### config.mk
export PLATFORM = ihp-sg13g2
export DESIGN_NAME = gray_to_rgb_expander
export DESIGN_NICKNAME = d
export VERILOG_FILES = /design/src/rtl/gray_color_pkg.sv /design/src/rtl/gray_heat_map.sv /design/src/rtl/gray_to_rgb_expander.sv
export SDC_FILE = /design/constraint.sdc
export NUM_CORES = 1
export LEC_CHECK = 0
export BUFFER_PORTS_ARGS = -buffer_cell sg13g2_buf_1
export CORE_ASPECT_RATIO = 1.25
export CORE_MARGIN = 20
export CORE_UTILIZATION = 55
export CTS_CLUSTER_DIAMETER = 80
export DETAILED_ROUTE_END_ITERATION = 7
export PLACE_DENSITY = 0.8
export RECOVER_POWER = 25
export SYNTH_ARGS = -nofsm -noshare
export SYNTH_HDL_FRONTEND = slang
export SYNTH_SLANG_ARGS = --single-unit
### constraint.sdc
create_clock -name clk -period 1.95 [get_ports clk]
set_input_delay 0.39 -clock clk [delete_from_list [all_inputs] [get_ports clk]]
set_output_delay 0.39 -clock clk [all_outputs]
set_load 0.02 [all_outputs]
### src/rtl/gray_color_pkg.sv
// gray_color_pkg: shared widths, mode codes and heat-map segment codes
package gray_color_pkg;
    localparam int PIX_W = 8;
    localparam int CH_W  = 16;

    localparam logic MODE_GRAY = 1'b0;
    localparam logic MODE_HEAT = 1'b1;

    localparam logic [1:0] SEG_0 = 2'd0;
    localparam logic [1:0] SEG_1 = 2'd1;
    localparam logic [1:0] SEG_2 = 2'd2;
    localparam logic [1:0] SEG_3 = 2'd3;

    typedef logic [PIX_W-1:0] pix_t;
    typedef logic [CH_W-1:0]  ch_t;
endpackage

### src/rtl/gray_heat_map.sv
// gray_heat_map: combinational gray -> 8-bit RGB mapping (replicate or 4-segment heat map)
module gray_heat_map
    import gray_color_pkg::*;
(
    input  logic [PIX_W-1:0] g,
    input  logic             mode,
    output logic [PIX_W-1:0] c_r,
    output logic [PIX_W-1:0] c_g,
    output logic [PIX_W-1:0] c_b
);
    logic [1:0]       seg;
    logic [PIX_W-1:0] ramp;
    logic [PIX_W-1:0] down;

    always_comb begin
        seg  = g[7:6];
        ramp = {g[5:0], 2'b00};
        down = ~ramp;
        c_r  = (mode == MODE_GRAY) ? g : (seg == SEG_2) ? ramp : (seg == SEG_3) ? 8'hFF : 8'h00;
        c_g  = (mode == MODE_GRAY) ? g : (seg == SEG_0) ? ramp : (seg == SEG_3) ? down  : 8'hFF;
        c_b  = (mode == MODE_GRAY) ? g : (seg == SEG_0) ? 8'hFF : (seg == SEG_1) ? down  : 8'h00;
    end
endmodule

### src/rtl/gray_to_rgb_expander.sv
// gray_to_rgb_expander: 3-stage stallable pipeline expanding 8-bit gray to 16-bit RGB,
// with an output-side column counter that flags end-of-line.
module gray_to_rgb_expander
    import gray_color_pkg::*;
#(
    parameter int LINE_W = 640
) (
    input  logic             clk,
    input  logic             rst,
    input  logic [PIX_W-1:0] in_gray,
    input  logic             in_mode,
    input  logic             in_valid,
    output logic             in_ready,
    output logic [CH_W-1:0]  out_red,
    output logic [CH_W-1:0]  out_green,
    output logic [CH_W-1:0]  out_blue,
    output logic             out_valid,
    input  logic             out_ready,
    output logic             out_eol
);
    localparam int COL_W = $clog2(LINE_W);
    localparam logic [COL_W-1:0] LAST_COL = COL_W'(LINE_W - 1);

    logic             adv;
    logic             v1_q, v1_d, v2_q, v2_d, v3_q, v3_d;
    logic [PIX_W-1:0] g1_q, g1_d;
    logic             m1_q, m1_d;
    logic [PIX_W-1:0] r2_q, r2_d, gc2_q, gc2_d, b2_q, b2_d;
    logic [CH_W-1:0]  r3_q, r3_d, gc3_q, gc3_d, b3_q, b3_d;
    logic [COL_W-1:0] col_q, col_d;
    logic [PIX_W-1:0] c_r, c_g, c_b;

    gray_heat_map u_map (
        .g    (g1_q),
        .mode (m1_q),
        .c_r  (c_r),
        .c_g  (c_g),
        .c_b  (c_b)
    );

    assign adv       = ~v3_q | out_ready;
    assign in_ready  = adv;
    assign out_valid = v3_q;
    assign out_red   = r3_q;
    assign out_green = gc3_q;
    assign out_blue  = b3_q;
    assign out_eol   = v3_q & (col_q == LAST_COL);

    // Whole pipe shifts together; bubbles are carried, never squeezed out.
    always_comb begin
        v1_d  = adv ? in_valid : v1_q;
        g1_d  = adv ? in_gray : g1_q;
        m1_d  = adv ? in_mode : m1_q;
        v2_d  = adv ? v1_q : v2_q;
        r2_d  = adv ? c_r : r2_q;
        gc2_d = adv ? c_g : gc2_q;
        b2_d  = adv ? c_b : b2_q;
        v3_d  = adv ? v2_q : v3_q;
        r3_d  = adv ? {r2_q, r2_q} : r3_q;
        gc3_d = adv ? {gc2_q, gc2_q} : gc3_q;
        b3_d  = adv ? {b2_q, b2_q} : b3_q;
        col_d = !(v3_q && out_ready) ? col_q : (col_q == LAST_COL) ? '0 : col_q + COL_W'(1);
    end

    always_ff @(posedge clk or posedge rst) begin
        if (rst) begin
            v1_q  <= 1'b0;
            v2_q  <= 1'b0;
            v3_q  <= 1'b0;
            g1_q  <= '0;
            m1_q  <= 1'b0;
            r2_q  <= '0;
            gc2_q <= '0;
            b2_q  <= '0;
            r3_q  <= '0;
            gc3_q <= '0;
            b3_q  <= '0;
            col_q <= '0;
        end else begin
            v1_q  <= v1_d;
            v2_q  <= v2_d;
            v3_q  <= v3_d;
            g1_q  <= g1_d;
            m1_q  <= m1_d;
            r2_q  <= r2_d;
            gc2_q <= gc2_d;
            b2_q  <= b2_d;
            r3_q  <= r3_d;
            gc3_q <= gc3_d;
            b3_q  <= b3_d;
            col_q <= col_d;
        end
    end
endmodule

==> flow_summary.ini, run 1 <==
[power]
intPower_mw = 3.693
swShare = 0.2626
p_per_area_nw_per_um2 = 781.4
p_leak_nw = 255.0
power_frac_seq = 0.573
switching_power_mw = 1.316
combPwrFrac = 0.225
p_clk_frac = 0.202
ir_worst_vdd_v = 0.005600

[timing]
tns_ns = 0
fin_skew_ns = 0.003791
final_max_slew_viol_count = 0
fanout_violations = 1
max_freq_ghz = 0.6139
relSlewSlack = 0.8520
rsz0062_at_grt = no
hold_viol = 0
setup_violations = 0
fin_crit_ns = 1.629
tightest_slew_ns = 0.3710
timing.final.crit_share = 0.8354

[floorplan]
n_tap_cell = 0
dieArea_um2 = 19900
die_h_um = 152.8
rows = 29
pin_count = 64
coreArea_um2 = 9839
die_w_um = 130.2
initial_core_util = 0.5689

[setup_path]
worstPathMaxFanout = 8
cp-start-kind = register
critPathMaxStageDelay_ns = 0.36
crit_type = register to output port
critPathCaptureType = output port
required_ns = 1.56
crit_chain = nor2b_1 > inv_2 > buf_1
slowest_stage = nor2b_1
worstPathArrival_ns = 1.24

[synth]
synthesis.area_um2 = 5597
netlist.area_leader.share = 0.6127
synth_area_leaders = dfrbpq_1, mux2_1, o21ai_1, nand2_1, buf_1
syn_inst = 296
seq_area_frac_synth = 0.6127
syn_area_per_cell_um2 = 18.91
yosys_register_bits = 70
synth.largest_area_cell = dfrbpq_1
yosysWarnings = 1
yosysUniqueCellTypes = 27
syn-num-nets = 309

[cells_and_area]
regArea_um2 = 3429
nets = 385
diodes = 0
syn2layout_area_growth_pct = 14.52
final_cell_mix = buf_1, dfrbpq_1, inv_1
final_util = 0.6515
stdcell_area_um2 = 6410
multiInputGateArea_um2 = 1700
fillers = 467
finalNonFillerCells = 380
drive_gt1_frac = 0.05000
layout_commonest_cell = buf_1

[place]
port_buffers = 63
post-place-cells = 353
hpwl_mm = 6.860
gp_congestion = 0.5313
placed_area_um2 = 5964

[min_path]
hold_path.class = primary input to register

[drt]
drtPass1Iterations = 4
vias = 2231
drtIter0Drc = 113
drc = 0
vias_per_cell = 5.871
ant_nets = 0
routed_wl_mm = 9.103
wire_per_inst_um = 23.96

[clocking]
cts_buffer_depth = 2
cts-resized-gates = 0
cts_hold_buf = 0
tritoncts = built
cts_sinks = 70
clk_pin_slew_ns = 0.03
cts_buffers = 17
cts_root_buffer = buf_4
htreeDepth = 4
cts_setup_buffers = 0
clk_latency_ns = 0.33

[grt]
grt_max_degree = 17
grt_use_total = 0.06675
grt_pass1_vias = 2283
antenna_found_initial = 0
grt_pass1_wl_mm = 14.61
grt_overflow = 0

[run_status]
status = complete, but fails checks
violations = max-fanout violations

[flow_run]
maxCapViolCount = 0
## flip-flops by register name (all words and copies together) (netlist names), 8 cells and up
register,cells
out_red,8
out_green,8
b2_q,8
gc2_q,8
col_q,10
out_blue,8
g1_q,8
r2_q,8
## worst max-delay path, delay by kind of cell, from the launching register on
| kind | cells | cell delay (ns) |
|---|---|---|
| and+or+nand+nor | 1 | 0.36 |
| buffers and inverters | 2 | 0.30 |
| DFF | 1 | 0.25 |
## layout make-up
class                           instances  area share
Multi-Input combinational cell        162      0.2652
Sequential cell                        70      0.5350
Clock buffer                           17     0.06114
Clock inverter                         10    0.008491
Inverter                               25     0.02151
Timing Repair Buffer                   96      0.1087
## layer usage
layer	wire length [um]	share of wire	global-route usage
Metal2	5028	0.55	0.1791
Metal3	3858	0.42	0.09865
Metal4	217	0.024	0
Metal5	0	0	0
## per-stage QoR
stage / total power, mW / setup slack [ns] / hold WS [ns]
finish: 5.009 / 0.3211 / 0.2123
global placement: 3.980 / 0.4752 / 0.2722
CTS: 5.053 / 0.2967 / 0.2053
floorplan: 3.686 / 0.1311 / 0.2607
detailed placement: 4.022 / 0.4257 / 0.2805
global route: 5.249 / 0.1701 / 0.1975
## cells by family after synthesis
group | share of synthesized area
xor+xnor | 0.02075
buf+inv | 0.08364
flops | 0.6127
mux | 0.06159
simple gates | 0.09272
compound gates | 0.1286
## synthesized netlist by cell type, drive strengths merged
| master | number |
|---|---|
| dfrbpq | 70 |
| buf | 39 |
| nand2 | 33 |
| o21ai | 33 |
| inv | 25 |
| mux2 | 19 |
| a22oi | 15 |
| a21oi | 14 |
| a21o | 8 |
| nor2 | 7 |
| nor3 | 7 |
| xnor2 | 7 |
| nand3 | 4 |
| and2 | 3 |
| nand4 | 3 |
| a221oi | 2 |
| nand2b | 2 |
| nor2b | 1 |
| nor4 | 1 |
| or2 | 1 |
| or4 | 1 |
| xor2 | 1 |
## power groups by stage
stage	sequential [mW]	clock [mW]	combinational [mW]
floorplan	2.97	0	0.717
global placement	2.87	0	1.11
detailed placement	2.89	0	1.13
CTS	2.88	1.03	1.15
global route	2.92	1.09	1.24
finish	2.87	1.01	1.13
## worst paths after layout
path	startpoint	endpoint	slack [ns]	cells after the start
worst max-delay path	out_valid	in_ready	0.32	3
worst min-delay path	in_gray[6]	g1_q[6]	0.21	3
worst max register to register	out_valid	out_green[14]	0.62	4
worst min register to register	v2_q	out_valid	0.28	1
max in group asynchronous	rst	col_q[4]	1.05	4
min in group asynchronous	rst	r2_q[1]	0.37	2
(Power assumes the default switching activity.)
==> inputs of run 2 (changes only) <==
Clock period 1.95 ns to 1.6 ns, I/O delays scaled along.
==> flow_summary.ini, run 2 (synthesized netlist as in run 1, its figures left out) <==
[run_status]
status = complete, but fails checks
violations = max-fanout violations

[cells_and_area]
top_register = col_q
drive_gt1_frac = 0.05455
final_cell_mix = buf_1, dfrbpq_1, inv_1
stdcell_area_um2 = 6450
largest_reg_flops = 10
nets = 390
final_util = 0.6555
syn2layout_area_growth_pct = 15.23
diodes = 0
layout_commonest_cell = buf_1
finalNonFillerCells = 385

[setup_path]
r2r-start = out_valid
critPathCaptureType = output port
ff2ff_setup_slack_ns = 0.42
rr_worst_depth = 5
reg2reg_to = out_red[12]
worstPathArrival_ns = 1.11
critPathMaxStageDelay_ns = 0.23
cp-start-kind = register
critPathBufInv = 1
worstPathMaxFanout = 6
critPathTopFamily = simple AND/OR/NAND/NOR gates
required_ns = 1.28
crit_chain = nand4_1 > or2_1 > nor4_1 > buf_2
crit_type = register to output port
slowest_stage = dfrbpq_1

[drt]
wire_per_inst_um = 23.08
vias = 2250
ant_nets = 0
drtPass1Iterations = 4
drc = 0
drtIter0Drc = 116
routed_wl_mm = 8.884
vias_per_cell = 5.844

[clocking]
cts_root_buffer = buf_4
htreeDepth = 4
cts_buffer_depth = 2
clk_pin_slew_ns = 0.03
cts_setup_buffers = 0
clk_latency_ns = 0.33
cts_buffers = 17
cts_sinks = 70
tritoncts = built

[place]
hpwl_mm = 6.873
gp_congestion = 0.5321
placed_area_um2 = 6004
post-place-cells = 358
port_buffers = 63

[min_path]
hold_start = in_mode
hold_path.class = primary input to register
hold_path_depth = 3
hold_end = m1_q

[timing]
fin_crit_ns = 1.433
timing.final.crit_share = 0.8959
fin_skew_ns = 0.008127
tns_ns = 0
hold_viol = 0
setup_violations = 0
rsz0062_at_grt = no
final_max_slew_viol_count = 0
max_freq_ghz = 0.6976
fanout_violations = 1
tightest_slew_ns = 0.2585
relSlewSlack = 0.8969

[grt]
metal4_usage = 0.001896
use_metal3 = 0.1001
metal2_usage = 0.1642
grt_overflow = 0
grt_use_total = 0.06437
grt_max_degree = 17
grt_pass1_wl_mm = 14.03
antenna_found_initial = 0
grt_pass1_vias = 2184
grt_busiest_layer = Metal2

[flow_run]
maxCapViolCount = 0

[power]
p_leak_nw = 245.0
p_per_area_nw_per_um2 = 942.7
ir_worst_vdd_v = 0.006124

[floorplan]
n_tap_cell = 0
pin_count = 64
die_w_um = 130.2
coreArea_um2 = 9839
initial_core_util = 0.5689
die_h_um = 152.8
rows = 29
dieArea_um2 = 19900
-- run 2: cell types whose count changed in the layout (fill, tap and decap cells not counted) --
| cell | previous run | this run |
|---|---|---|
| buf_2 | 0 | 2 |
| buf_1 | 96 | 99 |
-- run 2: final cells by class --
cell class | count | area (um2)
clock buffers | 17 | 391.9
clock inverters | 10 | 54.43
fillers | 502 | 3389
inverters | 25 | 137.9
multi-input cells | 162 | 1700
flip-flops and latches | 70 | 3429
repair buffers | 101 | 736.6
-- run 2: timing repair --
item                                    in CTS  in global routing
endpoints found under the setup margin       0                  1
resized for setup                            0                  1
hold buffers                                 0                  0
-- run 2: per-layer routing --
| metal | vias to the layer above | wire length [um] | part of all wire |
|---|---|---|---|
| Metal5 | - | 0 | 0 |
| Metal4 | 0 | 243 | 0.027 |
| Metal3 | 54 | 3874 | 0.44 |
| Metal2 | 989 | 4765 | 0.54 |
| Metal1 | 1207 | - | - |
-- run 2: worst min-delay path: cells and delay by family --
kind | cells | cell delay, ns
AOI/OAI and AO/OA | 1 | 0.04
and+or+nand+nor | 1 | 0.03
buffers and inverters | 1 | 0.05
-- run 2: how the worst max path moves through the flow --
stage	startpoint	end	slack [ns]	depth (start not counted)
floorplan	out_valid	out_eol	0.44	3
global placement	out_ready	out_red[12]	0.30	6
detailed placement	out_ready	out_red[12]	0.26	6
CTS	out_valid	out_eol	0.15	4
global route	out_valid	out_eol	0.03	4
finish	out_valid	out_eol	0.17	4
-- run 2: report_power, final --
part / switching, mW / internal, mW
logic: 0.859 / 0.504
registers: 0.266 / 3.23
clock network: 0.452 / 0.770
total: 1.58 / 4.50
-- run 2: through the flow --
stage	setup WS [ns]	total power [mW]	hold slack, ns
2_1_floorplan	0.4450	4.487	0.2607
3_3_place_gp	0.3036	4.857	0.2693
3_5_place_dp	0.2552	4.903	0.2745
4_1_cts	0.1497	6.142	0.1421
5_1_grt	0.03196	6.361	0.1255
6_report	0.1665	6.081	0.1482
==> inputs of run 3 (changes only) <==
Settings changed: RECOVER_POWER 25 to 50.
Clock period 1.6 ns to 1.8 ns, I/O delays scaled along.
==> flow_summary.ini, run 3 (synthesized netlist as in run 1, its figures left out) <==
[clocking]
tritoncts = built
clk_pin_slew_ns = 0.03
cts_buffer_depth = 2
cts-resized-gates = 0
cts_hold_buf = 0
cts_root_buffer = buf_4
cts_sinks = 70
cts_buffers = 17
clk_latency_ns = 0.33
htreeDepth = 4
cts_setup_buffers = 0

[cells_and_area]
nets = 389
largest_reg_flops = 10
layout_commonest_cell = buf_1
diodes = 0
regArea_um2 = 3429
drive_gt1_frac = 0.04688
top_register = col_q
syn2layout_area_growth_pct = 14.91
final_cell_mix = buf_1, dfrbpq_1, inv_1
multiInputGateArea_um2 = 1693
fillers = 473
final_util = 0.6537

[timing]
timing.hold.ws_ns = 0.1856
timing.final.crit_share = 0.8416
max_freq_ghz = 0.6601
rsz0062_at_grt = no
fin_crit_ns = 1.515
relSlewSlack = 0.8647
hold_viol = 0
fanout_violations = 1
fin_skew_ns = 0.003624
tns_ns = 0
tightest_slew_ns = 0.3393
setup_violations = 0
final_max_slew_viol_count = 0

[grt]
antenna_found_initial = 0
grt_overflow = 0
grt_max_degree = 17
grt_busiest_layer = Metal2
metal4_usage = 0.002607
use_metal3 = 0.1025
grt_pass1_vias = 2281
metal2_usage = 0.1836
grt_use_total = 0.06938
grt_pass1_wl_mm = 15.09

[power]
p_per_area_nw_per_um2 = 846.5
p_total_mw = 5.445
p_leak_nw = 251.4
ir_worst_vdd_v = 0.006162

[floorplan]
n_tap_cell = 0
dieArea_um2 = 19900
die_h_um = 152.8
coreArea_um2 = 9839
initial_core_util = 0.5689
pin_count = 64
die_w_um = 130.2
rows = 29

[min_path]
hold_path.class = primary input to register
hold_path_depth = 3
hold_start = in_gray[6]
hold_end = g1_q[6]

[drt]
wl_metal2_mm = 5.190
ant_nets = 0
vias = 2263
wl_metal3_mm = 3.935
wl_metal4_um = 357
routed_wl_mm = 9.483
vias_per_cell = 5.893
wire_per_inst_um = 24.70
drtPass1Iterations = 4
drc = 0
drtIter0Drc = 98

[flow_run]
maxCapViolCount = 0

[setup_path]
r2r-start = out_valid
critPathCaptureType = output port
rr_worst_depth = 4
ff2ff_setup_slack_ns = 0.52
worstPathArrival_ns = 1.15
worstPathMaxFanout = 7
crit_type = register to output port
required_ns = 1.44
cp-start-kind = register
reg2reg_to = out_green[14]

[place]
hpwl_mm = 7.295
gp_congestion = 0.5324
port_buffers = 63

[run_status]
violations = max-fanout violations
status = complete, but fails checks
-- run 3: per-stage QoR --
stage | worst slack, ns | area (um2) | cells
6_report | 0.2852 | 6432 | 384
5_1_grt | 0.1755 | 6432 | 384
4_1_cts | 0.2575 | 6443 | 384
3_5_place_dp | 0.3254 | 5997 | 357
3_3_place_gp | 0.3710 | 5997 | 357
2_1_floorplan | 0.01109 | 5597 | 296
-- run 3: routing by layer --
layer | up-vias | share of wire
Metal5 | - | 0
Metal3 | 64 | 0.41
Metal2 | 999 | 0.55
Metal1 | 1200 | -
Metal4 | 0 | 0.038
-- run 3: final cells by class --
type	count	area share
clock buffer	17	0.06093
timing repair buffer	100	0.1128
clock inverter	10	0.008463
inverter	25	0.02144
sequential	70	0.5331
multi-input combinational	162	0.2632
-- run 3: power breakdown --
group | internal, mW | switching (mW)
sequential | 2.87 | 0.237
combinational | 0.446 | 0.786
clock | 0.685 | 0.420
total | 4.00 | 1.44
-- run 3: critical path, stage by stage (launching register included) --
cell,delay [ns]
dfrbpq_1,0.23
nor2b_1,0.34
inv_2,0.12
buf_1,0.14
-- run 3: worst max-delay path by stage --
stage                    end  cells after the start  slack (ns)      start
2_1_floorplan        b2_q[0]                      1        0.01        rst
3_3_place_gp   out_green[14]                      5        0.37  out_ready
3_5_place_dp   out_green[14]                      5        0.33  out_ready
4_1_cts             in_ready                      3        0.26  out_valid
5_1_grt             in_ready                      3        0.18  out_valid
6_report            in_ready                      3        0.29  out_valid
